<file path="src/rtl/bus_pkg.sv">
// rtl/bus_pkg.sv - shared state encoding and counter width for the bus address decoder
package bus_pkg;

  localparam logic [1:0] ST_IDLE   = 2'd0;
  localparam logic [1:0] ST_DECODE = 2'd1;
  localparam logic [1:0] ST_ACCESS = 2'd2;
  localparam logic [1:0] ST_RESP   = 2'd3;

  // Wide enough for the largest allowed TIMEOUT (255)
  localparam int CNT_W = 8;

  typedef enum logic [1:0] {
    S_IDLE   = ST_IDLE,
    S_DECODE = ST_DECODE,
    S_ACCESS = ST_ACCESS,
    S_RESP   = ST_RESP
  } state_t;

endpackage

</file>
<file path="src/rtl/bus_addr_match.sv">
// rtl/bus_addr_match.sv - raw per-region address hit vector, no priority
module bus_addr_match #(
  parameter int                   AW    = 8,
  parameter int                   N_SLV = 2,
  parameter logic [N_SLV*AW-1:0]  BASE  = {8'h20, 8'h00},
  parameter logic [N_SLV*AW-1:0]  LAST  = {8'h3F, 8'h1F}
) (
  input  logic [AW-1:0]    addr,
  output logic [N_SLV-1:0] hit
);

  // A region with BASE above LAST is treated as disabled and never hits
  always_comb begin
    hit = '0;
    for (int i = 0; i < N_SLV; i++) begin
      hit[i] = (BASE[i*AW +: AW] <= LAST[i*AW +: AW]) &&
               (addr >= BASE[i*AW +: AW]) &&
               (addr <= LAST[i*AW +: AW]);
    end
  end

endmodule

</file>
<file path="src/rtl/bus_addr_dec.sv">
// rtl/bus_addr_dec.sv - request/decode/access/response bus address decoder with ack timeout
module bus_addr_dec
  import bus_pkg::*;
#(
  parameter int                   AW      = 8,
  parameter int                   N_SLV   = 2,
  parameter logic [N_SLV*AW-1:0]  BASE    = {8'h20, 8'h00},
  parameter logic [N_SLV*AW-1:0]  LAST    = {8'h3F, 8'h1F},
  parameter int                   TIMEOUT = 4
) (
  input  logic             clk,
  input  logic             reset,
  input  logic             m_req,
  input  logic [AW-1:0]    m_addr,
  input  logic [N_SLV-1:0] s_ack,
  output logic [N_SLV-1:0] s_sel,
  output logic             m_ack,
  output logic             m_err,
  output logic             busy
);

  state_t            state, state_d;
  logic [AW-1:0]     addr_q, addr_d;
  logic [N_SLV-1:0]  sel_q, sel_d;
  logic [CNT_W-1:0]  cnt_q, cnt_d;
  logic              err_q, err_d;
  logic [N_SLV-1:0]  hit;
  logic [N_SLV-1:0]  win;
  logic              ack_sel;

  bus_addr_match #(
    .AW    (AW),
    .N_SLV (N_SLV),
    .BASE  (BASE),
    .LAST  (LAST)
  ) u_match (
    .addr (addr_q),
    .hit  (hit)
  );

  // Overlapping regions resolve to the lowest index: scan downwards so the last write wins
  always_comb begin
    win = '0;
    for (int i = N_SLV - 1; i >= 0; i--) begin
      if (hit[i]) begin
        win    = '0;
        win[i] = 1'b1;
      end
    end
  end

  // Only the currently selected slave can complete the access
  assign ack_sel = |(s_ack & sel_q);

  // Next-state and datapath updates; ack is checked before timeout so a last-cycle ack succeeds
  always_comb begin
    state_d = state;
    addr_d  = addr_q;
    sel_d   = sel_q;
    cnt_d   = cnt_q;
    err_d   = err_q;
    unique case (state)
      S_IDLE: begin
        if (m_req) begin
          addr_d  = m_addr;
          state_d = S_DECODE;
        end
      end
      S_DECODE: begin
        cnt_d = '0;
        if (|hit) begin
          sel_d   = win;
          err_d   = 1'b0;
          state_d = S_ACCESS;
        end else begin
          err_d   = 1'b1;
          state_d = S_RESP;
        end
      end
      S_ACCESS: begin
        if (ack_sel) begin
          sel_d   = '0;
          err_d   = 1'b0;
          state_d = S_RESP;
        end else begin
          cnt_d = cnt_q + CNT_W'(1);
          if (cnt_q == CNT_W'(TIMEOUT - 1)) begin
            sel_d   = '0;
            err_d   = 1'b1;
            state_d = S_RESP;
          end
        end
      end
      S_RESP: begin
        state_d = S_IDLE;
      end
      default: begin
        state_d = S_IDLE;
      end
    endcase
  end

  // State register
  always_ff @(posedge clk or posedge reset) begin
    if (reset) begin
      state <= S_IDLE;
    end else begin
      state <= state_d;
    end
  end

  // Latched address, slave select, timeout counter and error flag
  always_ff @(posedge clk or posedge reset) begin
    if (reset) begin
      addr_q <= '0;
      sel_q  <= '0;
      cnt_q  <= '0;
      err_q  <= 1'b0;
    end else begin
      addr_q <= addr_d;
      sel_q  <= sel_d;
      cnt_q  <= cnt_d;
      err_q  <= err_d;
    end
  end

  assign s_sel = sel_q;
  assign m_ack = (state == S_RESP);
  assign m_err = (state == S_RESP) & err_q;
  assign busy  = (state != S_IDLE);

endmodule

</file>
<file path="config.mk">
export PLATFORM = ihp-sg13g2
export DESIGN_NAME = bus_addr_dec
export DESIGN_NICKNAME = d
export VERILOG_FILES = /design/src/rtl/bus_pkg.sv /design/src/rtl/bus_addr_match.sv /design/src/rtl/bus_addr_dec.sv
export SDC_FILE = /design/constraint.sdc
export NUM_CORES = 1
export LEC_CHECK = 0
export ABC_AREA = 1
export BUFFER_PORTS_ARGS = -buffer_cell sg13g2_buf_4
export CELL_PAD_IN_SITES_DETAIL_PLACEMENT = 1
export CELL_PAD_IN_SITES_GLOBAL_PLACEMENT = 1
export CORE_MARGIN = 25
export CORE_UTILIZATION = 37
export DETAILED_ROUTE_END_ITERATION = 8
export PLACE_DENSITY_LB_ADDON = 0.1
export SLEW_MARGIN = 0
export SYNTH_ARGS = -nofsm -noshare
export SYNTH_HDL_FRONTEND = slang
export SYNTH_SLANG_ARGS = --single-unit
</file>
<file path="constraint.sdc">
create_clock -name clk -period 0.84 [get_ports clk]
set_input_delay 0.168 -clock clk [delete_from_list [all_inputs] [get_ports clk]]
set_output_delay 0.168 -clock clk [all_outputs]
set_load 0.1 [all_outputs]
</file>
* Yosys cells after proc, flatten, opt, wreduce, memory -nomap -nowiden
Cells that the tools add are included. W data, S select, Z words.
Word-level totals: bits in registers 21, input bits 13, output and inout bits 5, logic and storage cells 47
Operators by class: $add $sub $neg 1, order comparisons 3, eq/ne operators 8, mux-type cells 17, bitwise gates (word level) 2, reductions and logical operators 11
Operator list (number):
- $mux W2 | 8
- $pmux W8 S2 | 1
- $add A8 B1 Y8 const B | 1
- $eq A8 B2 Y1 const B | 1
- $ge A8 B6 Y1 const B | 1
- $le A8 B5 Y1 const B | 1
- $le A8 B6 Y1 const B | 1
- $mux W8 | 1
- $pmux W2 S4 | 1
- $reduce_and A2 Y1 | 4
- $ne A2 B2 Y1 const B | 3
- $eq A2 B2 Y1 const B | 2
- $mux W1 | 4
- $pmux W2 S2 | 1
- $reduce_bool A2 Y1 | 2
- $reduce_or A2 Y1 | 2
- $ne A3 B3 Y1 const B | 1
- $reduce_and A3 Y1 | 1
- $and A2 B2 Y2 | 1
- $eq A2 B1 Y1 const B | 1
- $logic_not A2 Y1 | 1
- $pmux W1 S2 | 1
- $and A1 B1 Y1 | 1
- $logic_and A1 B1 Y1 | 1

* Longest topological paths before layout
Gate-level depths: netlist of run 1.
word-level depth 6, gate-level depth with buffers 8, mapped depth without buffers 8

* By module
From an unflattened synthesis of run 1, not the netlist that was laid out.
Unflattened totals: cell total of the unflattened synthesis 109, area total of the unflattened synthesis 1854.3 µm²
By module, submodules not included:
- bus_addr_dec | instances 1, cells each 106, area each 1814.4 µm², seq. area each 1028.8 µm²
- bus_addr_match | instances 1, cells each 3, area each 39.9 µm², seq. area each 0.0 µm²

* Worst setup path after synthesis of run 1
OpenSTA, ideal clock, no wires.
path type register to register, start register sel_q[0] (netlist: s_sel[0]), end register sel_q[0] (netlist: s_sel[0]), library setup time 0.122 ns, arrival 1.000 ns, data required time 0.718 ns, path slack -0.282 ns, cell stages (with the launch flop) 8, buffers on the path 0, clock period less this slack 1.122 ns, path through dfrbpq_1 nand2_1 nand3_1 inv_1 o21ai_1 nand3_1 nand2_1 nand2_1
On the way: longest elaborated chain between the ends 4, elaborated cells on any way between the ends 6, classes of those cells 1 x eq/ne; 2 x mux; 1 x bitwise; 2 x reduce/logical
Ends and longest elaborated chain:
- start, declared | RTL line bus_addr_dec.sv:24 | logic [N_SLV-1:0] sel_q, sel_d;
- start signal, assigned | RTL line bus_addr_dec.sv:121 | sel_q <= sel_d;
- $and A2 B2 Y2 (*) | RTL line bus_addr_dec.sv:53 | assign ack_sel = |(s_ack & sel_q);
- $reduce_or A2 Y1 (*) | RTL line bus_addr_dec.sv:53
- $ne A3 B3 Y1 (no line) or $mux W2 (tied branches)
- $reduce_and A3 Y1 (no line) or $pmux W2 S2 (tied branches)
Mark *: on every way between the ends. The rest lies on a longest branch, timed or not. A chain may end at the register's enable or synchronous reset.

* Worst setup path in the final report of run 1
start register state[1], end register cnt_q[3]
On the way: longest elaborated chain between the ends 3, elaborated cells on any way between the ends 6, classes of those cells 3 x eq/ne; 1 x mux; 2 x reduce/logical
Ends and longest elaborated chain:
- start, declared | RTL line bus_addr_dec.sv:22 | state_t state, state_d;
- start signal, assigned | RTL line bus_addr_dec.sv:108 | state <= state_d;
- $eq A2 B2 Y1 or $eq A2 B1 Y1 (tied branches) | RTL line bus_addr_dec.sv:62 | unique case (state)
- $ne A2 B2 Y1 (no line) or $reduce_bool A2 Y1 (tied branches)
- $reduce_and A2 Y1 (no line)
- end signal, assigned | RTL line bus_addr_dec.sv:122 | cnt_q <= cnt_d;
- end, declared | RTL line bus_addr_dec.sv:25 | logic [CNT_W-1:0] cnt_q, cnt_d;
Several ways; a longest one is shown, not always the timed one.

==> summary.md, run 1 <==
| Metric | Value |
|---|---|
| Final worst-path cycle share | 110% |
| Clk sink count | 16 |
| Leakage | 0.0940 uW |
| Max-slew violations | 0 |
| Slowest-stage cell, CP | dfrbpq_2 |
| Pwr dens | 1610 nW/um^2 |
| Synth area leader | dfrbpq_1 |
| WS Path Type | flip-flop to flip-flop |
| 1st-iter DRT viols | 34 |
| First-pass GRT wire length | 5330 um |
| Final GP Congestion | 0.503 |
| Mapped Avg Cell Area | 15.3 um^2 |
| Max-fanout violation count | 0 |
| Syn nets | 111 |
| Total die area | 12900 um^2 |
| Wire per inst | 21.6 um |
| Num tapcells | 0 |
| Initial antenna violation count | 0 |
| Remaining DRCs | 0 |
| Min setup slack post-route | -0.0839 ns |
| Peak VDD IR | 24.9 mV |
| Detail Route Antenna Nets | 0 |
| Row count | 16 |
| Hold/Removal Path Class | primary input to flip-flop |
| Worst-path clk slew | 0.06 ns |
| Root buffer cell | buf_2 |
| Initial Util | 39.6% |
| Largest net degree at the start of global routing | 9 |
| Fill cell count | 287 |
| TritonRoute pass-1 iters | 4 |
| Reg2reg path depth | 8 |
| Final setup fails | 14 |
| Slew HR | 93.7% |
| Worst min-delay path startpoint | m_addr[5] |
| Post-synth top flop | dfrbpq_1 |
| Chip width | 114 um |
| Cts hold-fix bufs | 0 |
| Tot GR Track Use | 3.92% |
| Synth top area cells | dfrbpq_1 52%, nand2_1 8.7%, nand3_1 5.4%, nor2_1 4.3%, inv_1 4.0% |
| Peak per-stage delay on the critical path | 0.21 ns |
| Worst-Skew Late Latency | 0.19 ns |
| Number of global-route vias before repair | 857 |
| Max Cap Violations | 0 |
| Routed vias | 821 |
| Post-Route WL | 3460 um |
| WHS Endpoint | addr_q[5] |
| Reg area | 800 um^2 |
| Layout Utilization | 58.4% |
| Mapped Area | 1500 um^2 |
| Seq/Total Area, Yosys | 52.1% |
| Fmax | 1.08 GHz |
| Total I/O pin count | 18 |
| Port Buf Inserts | 12 |
| Internal reg-to-reg setup slack | -0.08 ns |
| Critical path cell sequence | inv_4 -> nor2_2 -> nand3_1 -> nand2_2 -> nand2b_2 -> nor2b_2 -> buf_1 -> nor3_2 |
| Failing checks | negative setup slack |
| RSZ-0062 raised after global routing | true |
| Ant diodes | 0 |
| Post-route cell area | 2220 um^2 |
| Depth of the worst hold-timing path | 3 |
| Via/cell ratio | 5.13 |
| Die height | 114 um |
| Yosys warnings | 1 |
| Multi-input logic area | 695 um^2 |
| Worst Skew | 0.0144 ns |
| Fraction of layout cells with a size suffix above 1 | 42.5% |
| Slew @ Worst Pin | 0.158 ns |
| GRT overflow | 0 |
| H-tree levels | 2 |
| Crit path max fanout | 5 |
| Cts bufs inserted | 5 |
| WP data arrival | 1.01 ns |
| Status | complete, but fails checks |
| Synth unique cells | 20 |
| Startpoint types | flip-flop |
| Layout area overhead | 47.6% |
| Worst R2R End | cnt_q[3] |
| Nets | 172 |
| Cells after Synth | 98 |
| Core area | 3800 um^2 |
| Tmin final | 0.924 ns |
| Reg2reg start | state[1] |
| Yosys reg bits | 16 |
| DP Area | 1960 um^2 |
| Max Buffers Root-to-Sink | 2 |
| Crit. End Element | flip-flop |
| Final hold violation count | 0 |
| Req. time, crit path | 0.92 ns |
| DP HPWL | 2650 um |
| CTS tree | done |
| Tot Pwr | 3580 uW |
| Synth top area share | 52.1% |
==> worst max-delay path: cells and delay by family, from the launching register on <==
family	cells	cell delay (ns)
buffers and inverters	2	0.12
DFF	1	0.21
and+or+nand+nor	6	0.50
==> registers in the layout, indices dropped and copies added (netlist names) <==
| name | flops |
|---|---|
| s_sel | 2 |
| addr_q | 3 |
| cnt_q | 8 |
| state | 2 |
| err_q | 1 |
==> Yosys cell counts (all sizes together) (2+ instances only) <==
library cell and count:
inv 14, mux2 2, a21oi 5, dfrbpq 16
nor2 11, nor3 7, nand2 19, nand3 9
nor2b 4, nand4 3, o21ai 5
==> area by class of cell <==
class / instances / area share [%]
sequential: 16 / 36.0
clock buffer: 8 / 3.02
multi-input combinational: 68 / 31.3
inverter: 14 / 4.00
timing repair buffer: 54 / 25.7
==> report_power, final <==
part           switching [uW]  internal [uW]
clock                     193            158
sequential                104           1400
combinational             965            759
total                    1260           2310
==> stage by stage <==
step	std cells	TNS (ns)	setup slack, ns	hold WS (ns)
finish	160	-0.927	-0.0839	0.149
global route	160	-1.89	-0.159	0.128
CTS	157	-0.800	-0.0767	0.158
detailed placement	145	-0.857	-0.100	0.286
global placement	145	-0.305	-0.0434	0.281
floorplan	98	-0.537	-0.102	0.267
==> repair_timing <==
item / 4_1_cts / 5_1_grt
pin swaps: 4 / 9
gates resized for setup: 17 / 16
setup buffers: 4 / 4
setup endpoints to repair: 15 / 17
==> worst max path at each step <==
stage | startpoint | end | slack, ns
final | state[1] | cnt_q[3] | -0.08
after floorplan | s_sel[0] | s_sel[0] | -0.10
after global placement | state[1] | state[0] | -0.04
after CTS | state[1] | state[0] | -0.08
after global routing | state[1] | cnt_q[3] | -0.16
after detailed placement | state[1] | state[0] | -0.10
==> cell families after synthesis <==
kind of cell	Yosys count	share of synthesized area [%]
AOI/OAI and AO/OA	10	6.03
buffers and inverters	14	5.67
DFF	16	52.1
muxes	2	2.41
and+or+nand+nor	56	33.8
==> cell usage in the layout, fill, tap and decap left out, types with 6 or more instances in the layout <==
cell type,netlist,layout
buf_2,0,17
nand3_1,9,9
dfrbpq_2,0,9
nand2_1,18,13
dfrbpq_1,16,7
buf_4,0,8
nand2_2,1,6
nor2_2,2,7
inv_1,11,9
buf_8,0,6
buf_1,0,31
==> per-layer routing <==
metal,GRT usage (%),wire length [um],up-vias,part of all wire [%]
Metal3,5.65,1380,8,40
Metal1,-,-,455,-
Metal2,10.7,2050,358,59
Metal4,0,25,0,0.72
Metal5,0,0,-,0
Note: power is estimated with default switching activity, not from simulation.
==> inputs of run 2 (changes only) <==
PLACE_DENSITY = 0.81   (was default)
PLACE_DENSITY_LB_ADDON = default   (was 0.1)
==> run 2 against run 1 <==
Effect of this change:
- the flow still finishes with violations (negative setup slack)
- flip-flop and latch count stayed put
- setup slack lost 0.11 ns
- fmax fell by 11%
==> summary.md, run 2 (synthesis gave the netlist of run 1 again) <==
| Metric | Value |
|---|---|
| Post-Route WL | 4120 um |
| DP HPWL | 2620 um |
| Min setup slack post-route | -0.197 ns |
| 1st-iter DRT viols | 72 |
| Die height | 114 um |
| Tmin final | 1.04 ns |
| Total die area | 12900 um^2 |
| Total I/O pin count | 18 |
| Number of global-route vias before repair | 928 |
| Worst min-delay path startpoint | m_addr[5] |
| Pwr dens | 1630 nW/um^2 |
| Num tapcells | 0 |
| Worst-Skew Late Latency | 0.19 ns |
| Status | complete, but fails checks |
| Final setup fails | 15 |
| Detail Route Antenna Nets | 0 |
| TritonRoute pass-1 iters | 4 |
| Final worst-path cycle share | 123% |
| Max-slew violations | 0 |
| Worst R2R End | s_sel[0] |
| First-pass GRT wire length | 5480 um |
| Initial antenna violation count | 0 |
| CTS tree | done |
| Max FFs per register | 8 |
| Max Buffers Root-to-Sink | 2 |
| Worst Skew | 0.0135 ns |
| Depth of the worst hold-timing path | 3 |
| Startpoint types | flip-flop |
| Failing checks | negative setup slack |
| Post-route cell area | 2210 um^2 |
| WP data arrival | 1.10 ns |
| Biggest regs | cnt_q: 8 flops, addr_q: 3 flops |
| Reg2reg start | cnt_q[4] |
| Max-fanout violation count | 0 |
| Switching share of power | 37.0% |
| Internal reg-to-reg setup slack | -0.20 ns |
| H-tree levels | 2 |
| Worst-path clk slew | 0.06 ns |
| Req. time, crit path | 0.90 ns |
| Routed vias | 946 |
| Most common cell after layout, fill and taps aside | buf_1 |
| Via/cell ratio | 5.95 |
| RSZ-0062 raised after global routing | true |
| Combinational power share | 49.0% |
| Fraction of layout cells with a size suffix above 1 | 41.5% |
| Int Pwr | 2270 uW |
| WHS Endpoint | addr_q[5] |
| Wire per inst | 25.9 um |
| Tot GR Track Use | 3.97% |
| Reg2reg path depth | 7 |
| Final GP Congestion | 0.495 |
| Chip width | 114 um |
| Root buffer cell | buf_2 |
| Clk sink count | 16 |
| Final hold violation count | 0 |
| WS Path Type | flip-flop to flip-flop |
| Leakage | 0.0921 uW |
| Largest net degree at the start of global routing | 9 |
| Initial Util | 39.6% |
| Top reg by flops | cnt_q |
| Clk pwr share | 9.3% |
| Layout Utilization | 58.0% |
| DP Area | 1930 um^2 |
| Crit. Startpoint | cnt_q[4] |
| Slew HR | 90.2% |
| Slew @ Worst Pin | 0.245 ns |
| Crit. End Element | flip-flop |
| Register share of total power | 41.8% |
| Cts bufs inserted | 5 |
| Port Buf Inserts | 12 |
| Inst Count DP | 142 |
| Core area | 3800 um^2 |
| Max Cap Violations | 0 |
| Fmax | 0.964 GHz |
| Switching pwr | 1340 uW |
| Peak VDD IR | 12.8 mV |
| Fin Hold WS | 0.159 ns |
| Layout area overhead | 46.7% |
| GRT overflow | 0 |
| Most frequent cells in the layout | 33 x buf_1, 14 x buf_2, 12 x nand2_1 |
| Cts hold-fix bufs | 0 |
| Crit path max fanout | 4 |
| Ant diodes | 0 |
| Remaining DRCs | 0 |
| Nets | 172 |
| Row count | 16 |
| Post-route insts no fill | 159 |
| Hold/Removal Path Class | primary input to flip-flop |
## run 2: worst max path at each step
| stage | endpoint | cells past startpoint |
|---|---|---|
| 2_1_floorplan | s_sel[0] | 7 |
| 3_3_place_gp | err_q | 9 |
| 3_5_place_dp | cnt_q[6] | 7 |
| 4_1_cts | s_sel[1] | 9 |
| 5_1_grt | cnt_q[7] | 6 |
| 6_report | s_sel[0] | 7 |
## run 2: area by class of cell
class	instances	area, um^2
multi-input combinational	68	689
timing repair buffer	54	564
inverter	14	92.5
sequential	16	800
clock buffer	7	59.9
fill	282	1600
## run 2: power by group through the flow
stage,combinational (uW),sequential [uW],clock (uW)
floorplan,784,1570,0
global placement,1340,1480,0
detailed placement,1400,1500,0
CTS,1550,1490,319
global route,1890,1520,362
finish,1770,1510,334
## run 2: what timing repair did
item / in CTS / in global routing
setup buffers: 5 / 7
gates resized for setup: 16 / 18
pin swaps: 10 / 13
setup endpoints to repair: 18 / 20
## run 2: per-stage QoR
step                      worst slack [ns]  setup TNS (ns)  power [uW]
after global routing                -0.276           -2.73        3780
after CTS                           -0.112           -1.23        3360
after detailed placement            -0.104          -0.900        2900
after floorplan                     -0.102          -0.537        2350
after global placement             -0.0438          -0.337        2820
final                               -0.197           -1.76        3610
## run 2: worst max-delay path, cell delays in order (launching register included)
cell      delay (ns)
dfrbpq_2        0.20
nor2_2          0.05
nand3b_1        0.10
o21ai_1         0.14
buf_2           0.13
buf_2           0.08
nand4_1         0.13
nand2_1         0.07
## run 2: metal layers
metal | wire length [um] | up-vias | GRT usage, %
Metal1 | - | 454 | -
Metal2 | 2370 | 458 | 10.8
Metal3 | 1530 | 32 | 5.73
Metal4 | 212 | 2 | 0
Metal5 | 11 | - | 0
==> inputs of run 3 (changes only) <==
SETUP_SLACK_MARGIN = 0.5   (was default)
SKIP_CTS_REPAIR_TIMING = 1   (was default)
==> run 3 against run 2 <==
Effect of this change:
- the run still ends with negative setup slack unresolved
- die area stayed put
- final cell count increased by 5.7%
- combinational power up 19%
- power increased by 10%
- final area rose by 9.6%
- core utilization grew 5.6 points
- setup slack worse by 0.047 ns
- count of clock-buffer cells in the layout increased by 1
- global-route usage fell by 0.065 points
- sequential share of layout area fell by 3.4 points
- largest power group unchanged
==> summary.md, run 3 (synthesis gave the netlist of run 1 again) <==
| Metric | Value |
|---|---|
| Status | complete, but fails checks |
| Failing checks | negative setup slack |
| Detail Route Antenna Nets | 0 |
| GRT overflow | 0 |
| 1st-iter DRT viols | 109 |
| Peak per-stage delay on the critical path | 0.22 ns |
| Worst-path clk slew | 0.07 ns |
| CP bufs+invs | 1 |
| Biggest regs | cnt_q: 8 flops, addr_q: 3 flops |
| Num tapcells | 0 |
| H-tree levels | 2 |
| Startpoint types | flip-flop |
| Peak VDD IR | 9.81 mV |
| TritonRoute pass-1 iters | 4 |
| Fraction of layout cells with a size suffix above 1 | 42.3% |
| Tmin final | 1.08 ns |
| Final setup fails | 15 |
| Largest net degree at the start of global routing | 7 |
| Tot GR Track Use | 3.91% |
| Slew HR | 90.5% |
| WS Path Type | flip-flop to flip-flop |
| Crit. End Element | flip-flop |
| WP data arrival | 1.14 ns |
| Max-slew violations | 0 |
| Top reg by flops | cnt_q |
| Worst Skew | 0.0118 ns |
| Row count | 16 |
| Worst min-delay path startpoint | m_addr[5] |
| Pwr dens | 1640 nW/um^2 |
| Post-route insts no fill | 168 |
| Post-Route WL | 4850 um |
| Via/cell ratio | 5.96 |
| Clk pwr share | 8.9% |
| First-pass GRT wire length | 5310 um |
| DP HPWL | 2790 um |
| Nets | 180 |
| Layout Utilization | 63.6% |
| Layout area overhead | 60.8% |
| Most frequent cells in the layout | 41 x buf_1, 12 x nand2_1, 11 x buf_2 |
| Max Buffers Root-to-Sink | 2 |
| Ant diodes | 0 |
| Final GP Congestion | 0.503 |
| TNS Setup | -2.62 ns |
| Switching share of power | 38.1% |
| RSZ-0062 raised after global routing | true |
| Remaining DRCs | 0 |
| Crit path max-delay family | simple AND/OR/NAND/NOR gates |
| Total I/O pin count | 18 |
| Routed vias | 1002 |
| Int Pwr | 2460 uW |
| Wire per inst | 28.8 um |
| Chip width | 114 um |
| Critical path cell sequence | nor2_2 -> nand3_1 -> inv_1 -> o21ai_1 -> nand2_1 -> nand2_1 -> o21ai_1 |
| Final worst-path cycle share | 129% |
| Max Cap Violations | 0 |
| Most common cell after layout, fill and taps aside | buf_1 |
| Fmax | 0.923 GHz |
| Slew @ Worst Pin | 0.237 ns |
| Core area | 3800 um^2 |
| Total die area | 12900 um^2 |
| Initial antenna violation count | 0 |
| Root buffer cell | buf_2 |
| Switching pwr | 1510 uW |
| Final hold violation count | 0 |
| Inst Count DP | 145 |
| Cts bufs inserted | 5 |
| Port Buf Inserts | 12 |
| Slowest-stage cell, CP | dfrbpq_2 |
| Die height | 114 um |
| Initial Util | 39.6% |
| Number of global-route vias before repair | 852 |
| Max-fanout violation count | 0 |
| Register share of total power | 37.8% |
| Combinational power share | 53.3% |
| Max FFs per register | 8 |
| Leakage | 0.0855 uW |
| Crit. Startpoint | state[0] |
| Min setup slack post-route | -0.244 ns |
| Reg2reg start | state[0] |
| Worst-Skew Late Latency | 0.20 ns |
| Clk sink count | 16 |
| Crit path max fanout | 5 |
| CTS tree | done |
| Fin Hold WS | 0.145 ns |
| Tot Pwr | 3970 uW |
| Hold/Removal Path Class | primary input to flip-flop |
| Req. time, crit path | 0.90 ns |
-- run 3: cell types whose count changed in the layout (fill, tap and decap cells not counted), moves of 3 or more --
| cell | delta |
|---|---|
| buf_1 | +8 |
| buf_2 | -3 |
| dfrbpq_1 | +3 |
| dfrbpq_2 | -3 |
| inv_1 | -3 |
| inv_8 | +3 |
-- run 3: layer usage --
| metal | wire length [um] | global-route usage, % | share of wire (%) |
|---|---|---|---|
| Metal2 | 2760 | 10.6 | 57 |
| Metal3 | 1690 | 5.68 | 35 |
| Metal4 | 397 | 0 | 8.2 |
| Metal5 | 0 | 0 | 0 |
-- run 3: power groups by stage --
stage	combinational [uW]	clock, uW	sequential [uW]
4_1_cts	1520	348	1480
5_1_grt	2250	393	1510
3_3_place_gp	1420	0	1490
3_5_place_dp	1500	0	1500
2_1_floorplan	828	0	1590
6_report	2110	353	1500
-- run 3: final cells by class --
type,instances,area (um^2)
clock buffer,8,67.1
multi-input combinational,68,709
inverter,14,131
fill,265,1380
timing repair buffer,62,717
sequential,16,795
-- run 3: worst paths after layout --
check / to / slack [ns] / depth (start not counted)
max: err_q / -0.24 / 7
min: addr_q[5] / 0.15 / 3
max reg2reg: err_q / -0.24 / 7
min reg2reg: err_q / 0.32 / 2
max in group asynchronous: state[1] / 0.49 / 3
min in group asynchronous: cnt_q[4] / 0.18 / 2
-- run 3: per-stage QoR --
stage | cell area (um^2) | worst slack, ns
2_1_floorplan | 1570 | -0.102
3_3_place_gp | 2000 | -0.0550
3_5_place_dp | 2000 | -0.114
4_1_cts | 2060 | -0.207
5_1_grt | 2420 | -0.308
6_report | 2420 | -0.244
-- run 3: worst register-to-register path: cells and delay by family (launching register included) --
family	cells	stage delay [ns]
AND/OR/NAND/NOR	4	0.40
flip-flops	1	0.22
AO/OA/AOI/OAI	2	0.20
buffers and inverters	1	0.12
